==> src/rtl/tlc_pkg.sv <==
// Shared encodings and default timing for the timed traffic-light sequencer.
// Light/phase codes match the existing six-state cycle so downstream monitors decode unchanged.
package tlc_pkg;

    localparam logic [1:0] LIGHT_RED    = 2'b00;
    localparam logic [1:0] LIGHT_YELLOW = 2'b01;
    localparam logic [1:0] LIGHT_GREEN  = 2'b10;

    localparam logic [2:0] PH_HG  = 3'd0;
    localparam logic [2:0] PH_HY  = 3'd1;
    localparam logic [2:0] PH_AR1 = 3'd2;
    localparam logic [2:0] PH_CG  = 3'd3;
    localparam logic [2:0] PH_CY  = 3'd4;
    localparam logic [2:0] PH_AR2 = 3'd5;

    localparam int TLC_CW       = 8;
    localparam int TLC_T_HG_MIN = 8;
    localparam int TLC_T_YEL    = 3;
    localparam int TLC_T_AR     = 2;
    localparam int TLC_T_CG_MIN = 4;
    localparam int TLC_T_CG_MAX = 10;

    // Only HG/HY light the highway, so the two roads can never be non-red together.
    function automatic logic [1:0] hwy_light(input logic [2:0] ph);
        logic [1:0] l;
        case (ph)
            PH_HG:   l = LIGHT_GREEN;
            PH_HY:   l = LIGHT_YELLOW;
            default: l = LIGHT_RED;
        endcase
        return l;
    endfunction

    function automatic logic [1:0] cntry_light(input logic [2:0] ph);
        logic [1:0] l;
        case (ph)
            PH_CG:   l = LIGHT_GREEN;
            PH_CY:   l = LIGHT_YELLOW;
            default: l = LIGHT_RED;
        endcase
        return l;
    endfunction

endpackage

==> src/rtl/tlc_dwell_timer.sv <==
// Saturating dwell counter: clears on request, otherwise counts up and holds at all-ones.
module tlc_dwell_timer #(
    parameter int CW = 8
) (
    input  logic          clk,
    input  logic          reset,
    input  logic          clr,
    output logic [CW-1:0] count
);

    logic [CW-1:0] count_q;
    logic [CW-1:0] count_d;

    // next count: clear wins, then saturate, then increment
    always_comb begin
        count_d = count_q;
        if (clr) begin
            count_d = {CW{1'b0}};
        end else if (count_q == {CW{1'b1}}) begin
            count_d = count_q;
        end else begin
            count_d = count_q + CW'(1);
        end
    end

    // counter register
    always_ff @(posedge clk) begin
        if (reset) begin
            count_q <= {CW{1'b0}};
        end else begin
            count_q <= count_d;
        end
    end

    assign count = count_q;

endmodule

==> src/rtl/tlc_timed_ctrl.sv <==
// Timed highway/country traffic-light sequencer with car-sensor and pedestrian request latching.
// Phase FSM, request latches and light decode; dwell timing comes from tlc_dwell_timer.
module tlc_timed_ctrl
    import tlc_pkg::*;
#(
    parameter int CW       = TLC_CW,
    parameter int T_HG_MIN = TLC_T_HG_MIN,
    parameter int T_YEL    = TLC_T_YEL,
    parameter int T_AR     = TLC_T_AR,
    parameter int T_CG_MIN = TLC_T_CG_MIN,
    parameter int T_CG_MAX = TLC_T_CG_MAX
) (
    input  logic       clk,
    input  logic       reset,
    input  logic       car_sense,
    input  logic       ped_req,
    output logic [1:0] hwy,
    output logic [1:0] cntry,
    output logic       ped_walk,
    output logic       ped_pending,
    output logic [2:0] phase
);

    localparam logic [CW-1:0] HG_LAST  = CW'(T_HG_MIN - 1);
    localparam logic [CW-1:0] YEL_LAST = CW'(T_YEL - 1);
    localparam logic [CW-1:0] AR_LAST  = CW'(T_AR - 1);
    localparam logic [CW-1:0] CG_MIN_L = CW'(T_CG_MIN - 1);
    localparam logic [CW-1:0] CG_MAX_L = CW'(T_CG_MAX - 1);

    logic [2:0]    phase_q, phase_d;
    logic          car_q, car_d;
    logic          ped_q, ped_d;
    logic          walk_q, walk_d;
    logic [CW-1:0] tmr;
    logic          phase_chg;

    tlc_dwell_timer #(.CW(CW)) u_dwell (
        .clk   (clk),
        .reset (reset),
        .clr   (phase_chg),
        .count (tmr)
    );

    // phase transitions; unused codes 6/7 fall back to HG
    always_comb begin
        phase_d = phase_q;
        case (phase_q)
            PH_HG: begin
                if ((tmr >= HG_LAST) && (car_q || car_sense || ped_q || ped_req)) phase_d = PH_HY;
                else phase_d = PH_HG;
            end
            PH_HY: begin
                if (tmr == YEL_LAST) phase_d = PH_AR1;
                else phase_d = PH_HY;
            end
            PH_AR1: begin
                if (tmr == AR_LAST) phase_d = PH_CG;
                else phase_d = PH_AR1;
            end
            PH_CG: begin
                if (((tmr >= CG_MIN_L) && !car_sense) || (tmr == CG_MAX_L)) phase_d = PH_CY;
                else phase_d = PH_CG;
            end
            PH_CY: begin
                if (tmr == YEL_LAST) phase_d = PH_AR2;
                else phase_d = PH_CY;
            end
            PH_AR2: begin
                if (tmr == AR_LAST) phase_d = PH_HG;
                else phase_d = PH_AR2;
            end
            default: phase_d = PH_HG;
        endcase
    end

    assign phase_chg = (phase_d != phase_q);

    // request latches; a ped_req seen on CG entry is treated as served
    always_comb begin
        car_d  = car_q;
        ped_d  = ped_q;
        walk_d = walk_q;
        if ((phase_q == PH_HG) && (phase_d == PH_HY)) begin
            car_d = 1'b0;
        end else if ((phase_q == PH_HG) && car_sense) begin
            car_d = 1'b1;
        end else begin
            car_d = car_q;
        end
        if ((phase_q == PH_AR1) && (phase_d == PH_CG)) begin
            ped_d  = 1'b0;
            walk_d = ped_q;
        end else if ((phase_q == PH_CG) && (phase_d == PH_CY)) begin
            ped_d  = ped_q | ped_req;
            walk_d = 1'b0;
        end else begin
            ped_d  = ped_q | ped_req;
            walk_d = walk_q;
        end
    end

    // state registers
    always_ff @(posedge clk) begin
        if (reset) begin
            phase_q <= PH_HG;
            car_q   <= 1'b0;
            ped_q   <= 1'b0;
            walk_q  <= 1'b0;
        end else begin
            phase_q <= phase_d;
            car_q   <= car_d;
            ped_q   <= ped_d;
            walk_q  <= walk_d;
        end
    end

    assign hwy         = hwy_light(phase_q);
    assign cntry       = cntry_light(phase_q);
    assign ped_walk    = (phase_q == PH_CG) && walk_q;
    assign ped_pending = ped_q;
    assign phase       = phase_q;

endmodule

==> config.mk <==
export PLATFORM = ihp-sg13g2
export DESIGN_NAME = tlc_timed_ctrl
export DESIGN_NICKNAME = d
export VERILOG_FILES = /design/src/rtl/tlc_pkg.sv /design/src/rtl/tlc_dwell_timer.sv /design/src/rtl/tlc_timed_ctrl.sv
export SDC_FILE = /design/constraint.sdc
export NUM_CORES = 1
export LEC_CHECK = 0
export ABC_AREA = 0
export BUFFER_PORTS_ARGS = -buffer_cell sg13g2_buf_2
export CAP_MARGIN = 20
export CORE_AREA = 22 22 85 88
export CTS_CLUSTER_DIAMETER = 30
export CTS_CLUSTER_SIZE = 4
export DETAILED_ROUTE_END_ITERATION = 10
export DIE_AREA = 0 0 107 110
export REMOVE_ABC_BUFFERS = 1
export SLEW_MARGIN = 40
export SYNTH_ARGS = -nofsm -noshare
export SYNTH_HDL_FRONTEND = slang
export SYNTH_SLANG_ARGS = --single-unit
==> constraint.sdc <==
create_clock -name clk -period 3.4 [get_ports clk]
set_clock_uncertainty 0.15 [all_clocks]
set_input_delay 0.68 -clock clk [delete_from_list [all_inputs] [get_ports clk]]
set_output_delay 0.68 -clock clk [all_outputs]
set_load 0.02 [all_outputs]
==> qor.yml, run 1 <==
run_status:
  status: "complete, no violations"
finish:
  nNetsFinal: 149
  n_fill_cell: 265
  syn_to_final_growth_pct: 13.0
  fin_util: 0.467
  fin_area_um2: 1890
  fin_cells: 143
  drive_gt1_frac: 0.147
  n_antenna_cell: 0
  multi_input_area_um2: 884
  regArea_um2: 686
clocking:
  postCtsResizedCells: 0
  clkLatencyLatePin_ns: 0.18
  postCtsSetupBuffers: 0
  postCtsHoldBufs: 0
  cts_tree: "built"
  cts_buffers: 3
  htreeDepth: 1
  root_buffer: "buf_2"
  clockBufferDepth: 2
  clock-sinks: 14
  clk_pin_slew_ns: 0.08
timing:
  slew_viol_final: 0
  setup_slack_ns: 1.61
  rsz0062_at_grt: "no"
  finalSetupTns_ns: 0
  hold_viol: 0
  fmax_mhz: 557
  setup_violations: 0
  finalCritPeriodShare: 0.528
  finalCriticalPeriod_ns: 1.79
  drv_fanout: 0
  max_slew_margin: 0.822
  tightest_slew_ns: 0.446
floorplanning:
  ios: 13
  start_util: 0.413
  nWellTaps: 0
  dieArea_um2: 11800
  fp.dieW_um: 107
  die-height_um: 110
  floorplan.rows: 17
  design.core.area_um2: 4040
pwr:
  pwr-share-seq: 0.715
  leakage_nw: 137
  ir_drop_mv: 1.01
  clockPowerShare: 0.153
  power.density_nw_per_um2: 172
  p_int_mw: 0.262
  p_comb_frac: 0.132
  swShare: 0.193
  netSwitchingPower_mw: 0.0626
place:
  pre_cts_ws_ns: 1.61
  hpwl_um: 2380
  gp_congestion: 0.453
  postPlaceCellArea_um2: 1860
  dpl.cell_count: 140
  numPortBuffers: 12
global_routing:
  grt_pass1_wl_um: 4700
  grt_pass1_vias: 848
  grt_overflow: 0
  track_usage: 0.0361
  antenna_found_initial: 0
  grt_max_degree: 9
setup_path:
  critPathMaxFanout: 5
  cpMaxStageDelayCell: "nor3_1"
  arrival_ns: 0.96
  max_stage_delay_ns: 0.26
  reg2reg_depth: 5
  cp_cell_sequence: "inv_1 -> nor3_1 -> and2_1 -> buf_2"
  crit_path_start_kind: "flop"
  end_kind: "output pin"
  required_ns: 2.57
  critPathKind: "reg -> out"
drt:
  vias: 878
  routedWlPerCell_um: 21.3
  postRouteAntennaNets: 0
  first_pass_iters: 4
  drc: 0
  drt-initial-drc-count: 97
  routed_via_density: 6.14
  wirelength_um: 3040
logic_synthesis:
  ys_types: 27
  synth_area_leaders: "dfrbpq_1 41%, nor3_1 6.0%, nor4_2 5.2%"
  syn-cell-area_um2: 1670
  yosysTopAreaCellShare: 0.411
  yosys.area.top_type: "dfrbpq_1"
  ys_warn_count: 1
  ys_seq_elements: 14
  synth.avg_cell_area_um2: 14.5
  synth-seq-area-share: 0.411
  syn_inst: 115
  ys.flop_type: "dfrbpq_1"
worst_hold_path:
  worstHoldPathCells: 2
  hp-class: "reg -> reg"
job:
  cap_violations: 0
stage by stage:
| stage | total power [mW] | hold WS, ns |
|---|---|---|
| 3_3_place_gp | 0.278 | 0.134 |
| 6_report | 0.325 | 0.162 |
| 5_1_grt | 0.336 | 0.186 |
| 4_1_cts | 0.326 | 0.165 |
| 3_5_place_dp | 0.279 | 0.140 |
| 2_1_floorplan | 0.265 | 0.115 |
synth_stat cells (3+ instances only):
cell type and n:
a21oi_1 8, and2_1 4, and4_1 3, buf_2 3
dfrbpq_1 14, inv_1 8, nand2_1 9, nand2b_1 9
nand3_1 6, nand4_1 4, nor2_1 5, nor2b_1 4
nor3_1 11, nor4_2 4, o21ai_1 9
layout by cell type, fill, tap and decap left out:
master     n
a21oi_1    8
a22oi_1    2
buf_1      5
or3_1      1
a21oi_2    1
nor2b_1    4
dfrbpq_1  14
nor4_1     1
nand2_1    9
buf_2     15
or4_1      1
nand2b_1   9
and4_1     3
o21ai_1    9
tiehi     14
nor4_2     4
nand4_1    4
nor3_2     1
inv_1      8
nand3_1    6
nor2_1     5
a221oi_1   2
and2_1     4
and3_1     1
nor3_1    11
a21o_1     1
path summary, 6_finish.rpt:
kind	slack (ns)	start	endpoint
max	1.61	phase[0]	ped_walk
min	0.16	walk_q	walk_q
max reg2reg	1.74	u_dwell.count[5]	u_dwell.count[2]
min reg2reg	0.16	walk_q	walk_q
final cells by class:
| class | count | area share |
|---|---|---|
| tie cells | 14 | 0.0538 |
| inverters | 8 | 0.0231 |
| flip-flops and latches | 14 | 0.363 |
| multi-input cells | 87 | 0.468 |
| clock buffers | 3 | 0.0144 |
| repair buffers | 17 | 0.0769 |
power by group through the flow:
stage | registers [mW] | clock network, mW | logic [mW]
floorplan | 0.240 | 0 | 0.0252
global placement | 0.236 | 0 | 0.0417
detailed placement | 0.237 | 0 | 0.0423
CTS | 0.232 | 0.0519 | 0.0426
global route | 0.232 | 0.0563 | 0.0474
finish | 0.232 | 0.0497 | 0.0429
worst max-delay path, delay by kind of cell (launching register included):
| kind | cells | cell delay, ns |
|---|---|---|
| simple gates | 2 | 0.41 |
| flops | 1 | 0.21 |
| buf+inv | 2 | 0.17 |
per-layer routing:
| layer | track usage | routed length, um |
|---|---|---|
| Metal5 | 0 | 0 |
| Metal4 | 0 | 67 |
| Metal3 | 0.0586 | 1340 |
| Metal2 | 0.0891 | 1630 |
state kept, by name (all words and copies together), names as in the netlist:
register,cells
walk_q,1
ped_pending,1
car_q,1
u_dwell.count,8
phase,3
logic make-up after synthesis:
kind of cell / count (synthesis) / synth area share
and+or+nand+nor: 64 / 0.390
AOI/OAI and AO/OA: 23 / 0.139
DFF: 14 / 0.411
buffers and inverters: 13 / 0.0554
other: 1 / 0.00435
Note: power is estimated with default switching activity, not from simulation.
==> run 2, diff against run 1 <==
ABC_AREA = 1   (was 0)
clock period = 1.79 ns   (was 3.4 ns; I/O delays follow)
==> run 2 against run 1 <==
Global-route usage fell by 0.32 points; final cell count decreased by 1.4%; largest cell class unchanged; critical path type is now reg -> reg; utilization shrank 2.6 points.
==> qor.yml, run 2 <==
finish:
  regArea_um2: 686
  syn_to_final_growth_pct: 14.9
  largest_reg_flops: 8
  n_fill_cell: 269
  final_common_cell: "buf_2"
  n_antenna_cell: 0
  multi_input_area_um2: 771
  nNetsFinal: 147
  drive_gt1_frac: 0.234
  fin_util: 0.441
  final_cell_mix: "15 x buf_2, 14 x nor3_1, 14 x dfrbpq_1, 14 x tiehi"
timing:
  hold_viol: 0
  drv_fanout: 0
  fmax_mhz: 692
  finalSetupTns_ns: 0
  finalCritPeriodShare: 0.807
  finalCriticalPeriod_ns: 1.44
  max_slew_margin: 0.895
  tightest_slew_ns: 0.263
  rsz0062_at_grt: "no"
  slew_viol_final: 0
  setup_violations: 0
  whs_ns: 0.161
clocking:
  clkLatencyLatePin_ns: 0.18
  postCtsSetupBuffers: 0
  cts_tree: "built"
  clk_pin_slew_ns: 0.09
  htreeDepth: 1
  root_buffer: "buf_2"
  cts_buffers: 3
  clock-sinks: 14
  postCtsResizedCells: 0
  clockBufferDepth: 2
  postCtsHoldBufs: 0
worst_hold_path:
  hp-class: "reg -> reg"
logic_synthesis:
  syn_inst: 113
  ys_types: 19
  synth-seq-area-share: 0.442
  yosysTopAreaCellShare: 0.442
  synth_area_leaders: "dfrbpq_1 44%, nor3_1 8.2%, nand2_1 5.6%"
  synth.avg_cell_area_um2: 13.7
  ys.flop_type: "dfrbpq_1"
  ys_seq_elements: 14
  syn-cell-area_um2: 1550
  synth_commonest_cells: "14 x dfrbpq_1, 14 x nor3_1, 12 x inv_1, 12 x nand2_1, 12 x nor2_1"
  yosys.area.top_type: "dfrbpq_1"
  ys_warn_count: 1
floorplanning:
  floorplan.rows: 17
  design.core.area_um2: 4040
  ios: 13
  nWellTaps: 0
  start_util: 0.384
  fp.dieW_um: 107
  dieArea_um2: 11800
  die-height_um: 110
setup_path:
  arrival_ns: 1.33
  crit_path_start_kind: "flop"
  max_stage_delay_ns: 0.26
  critPathKind: "reg -> reg"
  critPathMaxFanout: 8
  cp_cell_sequence: "inv_1 -> nor3_1 -> nand3_1 -> nand3_1 -> nor2_2 -> nand3_1 -> nand2_2 -> nor3_1"
  cpMaxStageDelayCell: "dfrbpq_1"
  end_kind: "flop"
  required_ns: 1.68
  critPathMostFrequentCell: "nand3_1"
drt:
  drt-metal2-wl_um: 1450
  wirelength_um: 2630
  first_pass_iters: 4
  wl_metal4_um: 40
  routedWlPerCell_um: 18.6
  drt-initial-drc-count: 45
  dr_wl_metal3_um: 1140
  drc: 0
  postRouteAntennaNets: 0
  vias: 747
  routed_via_density: 5.30
pwr:
  leakage_nw: 145
  power.density_nw_per_um2: 326
  ir_drop_mv: 1.95
  p_total_mw: 0.580
place:
  hpwl_um: 2100
  numPortBuffers: 12
  gp_congestion: 0.454
run_status:
  status: "complete, no violations"
global_routing:
  grt_max_degree: 9
  grt_pass1_wl_um: 4210
  grt_overflow: 0
  antenna_found_initial: 0
  grt_pass1_vias: 777
  track_usage: 0.0329
job:
  cap_violations: 0
## run 2: final timing paths
| path | startpoint | to | slack, ns | depth (start not counted) |
|---|---|---|---|---|
| setup / recovery | phase[1] | u_dwell.count[3] | 0.35 | 8 |
| hold / removal | car_q | car_q | 0.16 | 2 |
| setup reg to reg | phase[1] | u_dwell.count[3] | 0.35 | 8 |
| hold reg to reg | car_q | car_q | 0.16 | 2 |
## run 2: cells by family after synthesis
logic type,count (synthesis),synth area share
compound gates,10,0.0608
xor+xnor,3,0.0281
buf+inv,15,0.0561
flops,14,0.442
other cells,1,0.00468
simple gates,70,0.408
## run 2: final cells by class
class,instances,share of cell area
Multi-Input combinational cell,83,0.433
Sequential cell,14,0.385
Timing Repair Buffer,12,0.0611
Tie cell,14,0.0570
Inverter,15,0.0489
Clock buffer,3,0.0153
## run 2: layer usage
layer	track usage	share of wire	vias to the layer above
Metal1	-	-	415
Metal2	0.0866	0.55	324
Metal3	0.0490	0.43	8
Metal4	0	0.015	0
Metal5	0	0	-
## run 2: critical path: cells and delay by family, from the launching register on
kind / cells / cell delay, ns
flip-flops: 1 / 0.26
buffers and inverters: 1 / 0.08
AND/OR/NAND/NOR: 7 / 0.81
## run 2: power breakdown
part	internal, mW	total, mW	switching [mW]
registers	0.429	0.434	0.00558
logic	0.0175	0.0450	0.0275
clock network	0.0340	0.101	0.0664
## run 2: through the flow
step | instance area, um^2 | instances | worst slack, ns
2_1_floorplan | 1650 | 126 | 0.401
3_3_place_gp | 1750 | 138 | 0.321
3_5_place_dp | 1750 | 138 | 0.274
4_1_cts | 1780 | 141 | 0.334
5_1_grt | 1780 | 141 | 0.219
6_report | 1780 | 141 | 0.346
==> run 3, diff against run 2 <==
clock period = 1.35 ns   (was 1.79 ns; I/O delays follow)
==> run 3 against run 2 <==
The flow now finishes with violations (setup timing); maximum frequency is 1.4% lower; clock power is 29% higher; non-clock buffer count is 34 higher; count of clock-buffer cells in the layout stayed put; global-route usage is 0.31 points higher; utilization is 9.5 points higher; die area stayed put; final cell count is 24% higher; sequential cell count stayed put; total power is 36% higher; combinational power is 79% higher; worst hold slack worse by 0.061 ns.
==> qor.yml, run 3 (synthesized netlist as in run 2, its figures left out) <==
run_status:
  status: "complete, but fails checks"
  violations: "setup timing"
job:
  cap_violations: 0
timing:
  setup_violations: 8
  fmax_mhz: 683
  rsz0062_at_grt: "yes"
  drv_fanout: 0
  slew_viol_final: 0
  finalCritPeriodShare: 1.08
  max_slew_margin: 0.933
  hold_viol: 0
  tightest_slew_ns: 0.169
  finalCriticalPeriod_ns: 1.46
  whs_ns: 0.100
  setup_slack_ns: -0.115
worst_hold_path:
  min-delay-start: "reset"
  hp-class: "in -> reg"
clocking:
  clk_pin_slew_ns: 0.08
  clock-sinks: 14
  cts_buffers: 3
  clkLatencyLatePin_ns: 0.18
  htreeDepth: 1
  postCtsHoldBufs: 0
  root_buffer: "buf_2"
  cts_tree: "built"
  clockBufferDepth: 2
setup_path:
  required_ns: 1.27
  crit_end: "u_dwell.count[3]"
  crit_path_start_kind: "flop"
  critPathMaxFanout: 5
  end_kind: "flop"
  r2r_start: "u_dwell.count[5]"
  arrival_ns: 1.38
  crit_start: "u_dwell.count[5]"
  rr_endpoint: "u_dwell.count[3]"
  critPathKind: "reg -> reg"
  reg2reg_depth: 13
  rrSetupSlack_ns: -0.11
pwr:
  ir_drop_mv: 3.39
  pwr-share-seq: 0.734
  p_comb_frac: 0.102
  clockPowerShare: 0.164
  swShare: 0.175
  p_total_mw: 0.789
  p_int_mw: 0.651
  power.density_nw_per_um2: 364
  leakage_nw: 124
  netSwitchingPower_mw: 0.138
floorplanning:
  fp.dieW_um: 107
  design.core.area_um2: 4040
  ios: 13
  start_util: 0.384
  dieArea_um2: 11800
  nWellTaps: 0
  floorplan.rows: 17
  die-height_um: 110
finish:
  n_fill_cell: 250
  nNetsFinal: 181
  final_common_cell: "buf_1"
  n_antenna_cell: 0
  fin_cells: 175
  final_cell_mix: "29 x buf_1, 18 x buf_2, 14 x tiehi, 13 x nand2_2"
  drive_gt1_frac: 0.349
  fin_util: 0.536
  syn_to_final_growth_pct: 39.6
  largest_reg_flops: 8
place:
  dpl.cell_count: 157
  hpwl_um: 2300
  pre_cts_ws_ns: -0.0329
  gp_congestion: 0.454
  numPortBuffers: 12
global_routing:
  grt_overflow: 0
  track_usage: 0.0359
  grt_pass1_wl_um: 4710
  grt_pass1_vias: 827
  grt_max_degree: 9
  antenna_found_initial: 0
drt:
  routed_via_density: 4.85
  drt-metal2-wl_um: 1780
  routedWlPerCell_um: 17.6
  wl_metal4_um: 88
  postRouteAntennaNets: 0
  wirelength_um: 3080
  first_pass_iters: 4
  drt-initial-drc-count: 47
  vias: 848
  drc: 0
  dr_wl_metal3_um: 1220
-- run 3: area by class of cell --
| type | count | area [um^2] | area share |
|---|---|---|---|
| multi-input cells | 83 | 867 | 0.400 |
| flip-flops and latches | 14 | 699 | 0.322 |
| repair buffers | 46 | 385 | 0.178 |
| tie cells | 14 | 102 | 0.0469 |
| inverters | 15 | 87.1 | 0.0402 |
| clock buffers | 3 | 27.2 | 0.0126 |
-- run 3: repair_timing --
action / CTS / global route
setup endpoints to repair: 8 / 11
gates resized for setup: 4 / 22
pin swaps: 1 / 7
setup buffers: 1 / 14
-- run 3: metrics by stage --
step / area (um^2) / TNS, ns
final: 2170 / -0.717
after global routing: 2170 / -1.37
after CTS: 1950 / -0.0936
after detailed placement: 1890 / -0.0807
after global placement: 1890 / -0.0783
after floorplan: 1650 / -0.310
-- run 3: worst min-delay path by stage --
stage / endpoint / slack, ns / depth (start not counted)
after floorplan: car_q / 0.12 / 2
after global placement: walk_q / 0.14 / 2
after detailed placement: walk_q / 0.15 / 2
after CTS: phase[1] / 0.09 / 2
after global routing: phase[0] / 0.09 / 2
final: phase[0] / 0.10 / 2
-- run 3: power by group through the flow --
stage               Clock [mW]  Combinational, mW  Sequential, mW
global route             0.148             0.0897           0.578
detailed placement           0             0.0626           0.590
floorplan                    0             0.0424           0.590
CTS                      0.136             0.0652           0.577
global placement             0             0.0610           0.589
finish                   0.130             0.0806           0.579
-- run 3: routing by layer --
layer	vias up	track usage	part of all wire
Metal5	-	0	0
Metal4	0	0	0.029
Metal3	12	0.0529	0.40
Metal2	350	0.0956	0.58
Metal1	486	-	-
-- run 3: worst max-delay path, stage by stage, from the launching register on --
cell	delay, ns
dfrbpq_2	0.21
nor2_2	0.06
nand2_2	0.08
buf_1	0.09
nor2_1	0.06
nand3_1	0.11
nand2_1	0.08
nand2_2	0.05
nor2_2	0.07
buf_2	0.09
nand3_1	0.08
nand2_2	0.09
buf_2	0.11
nor3_2	0.03
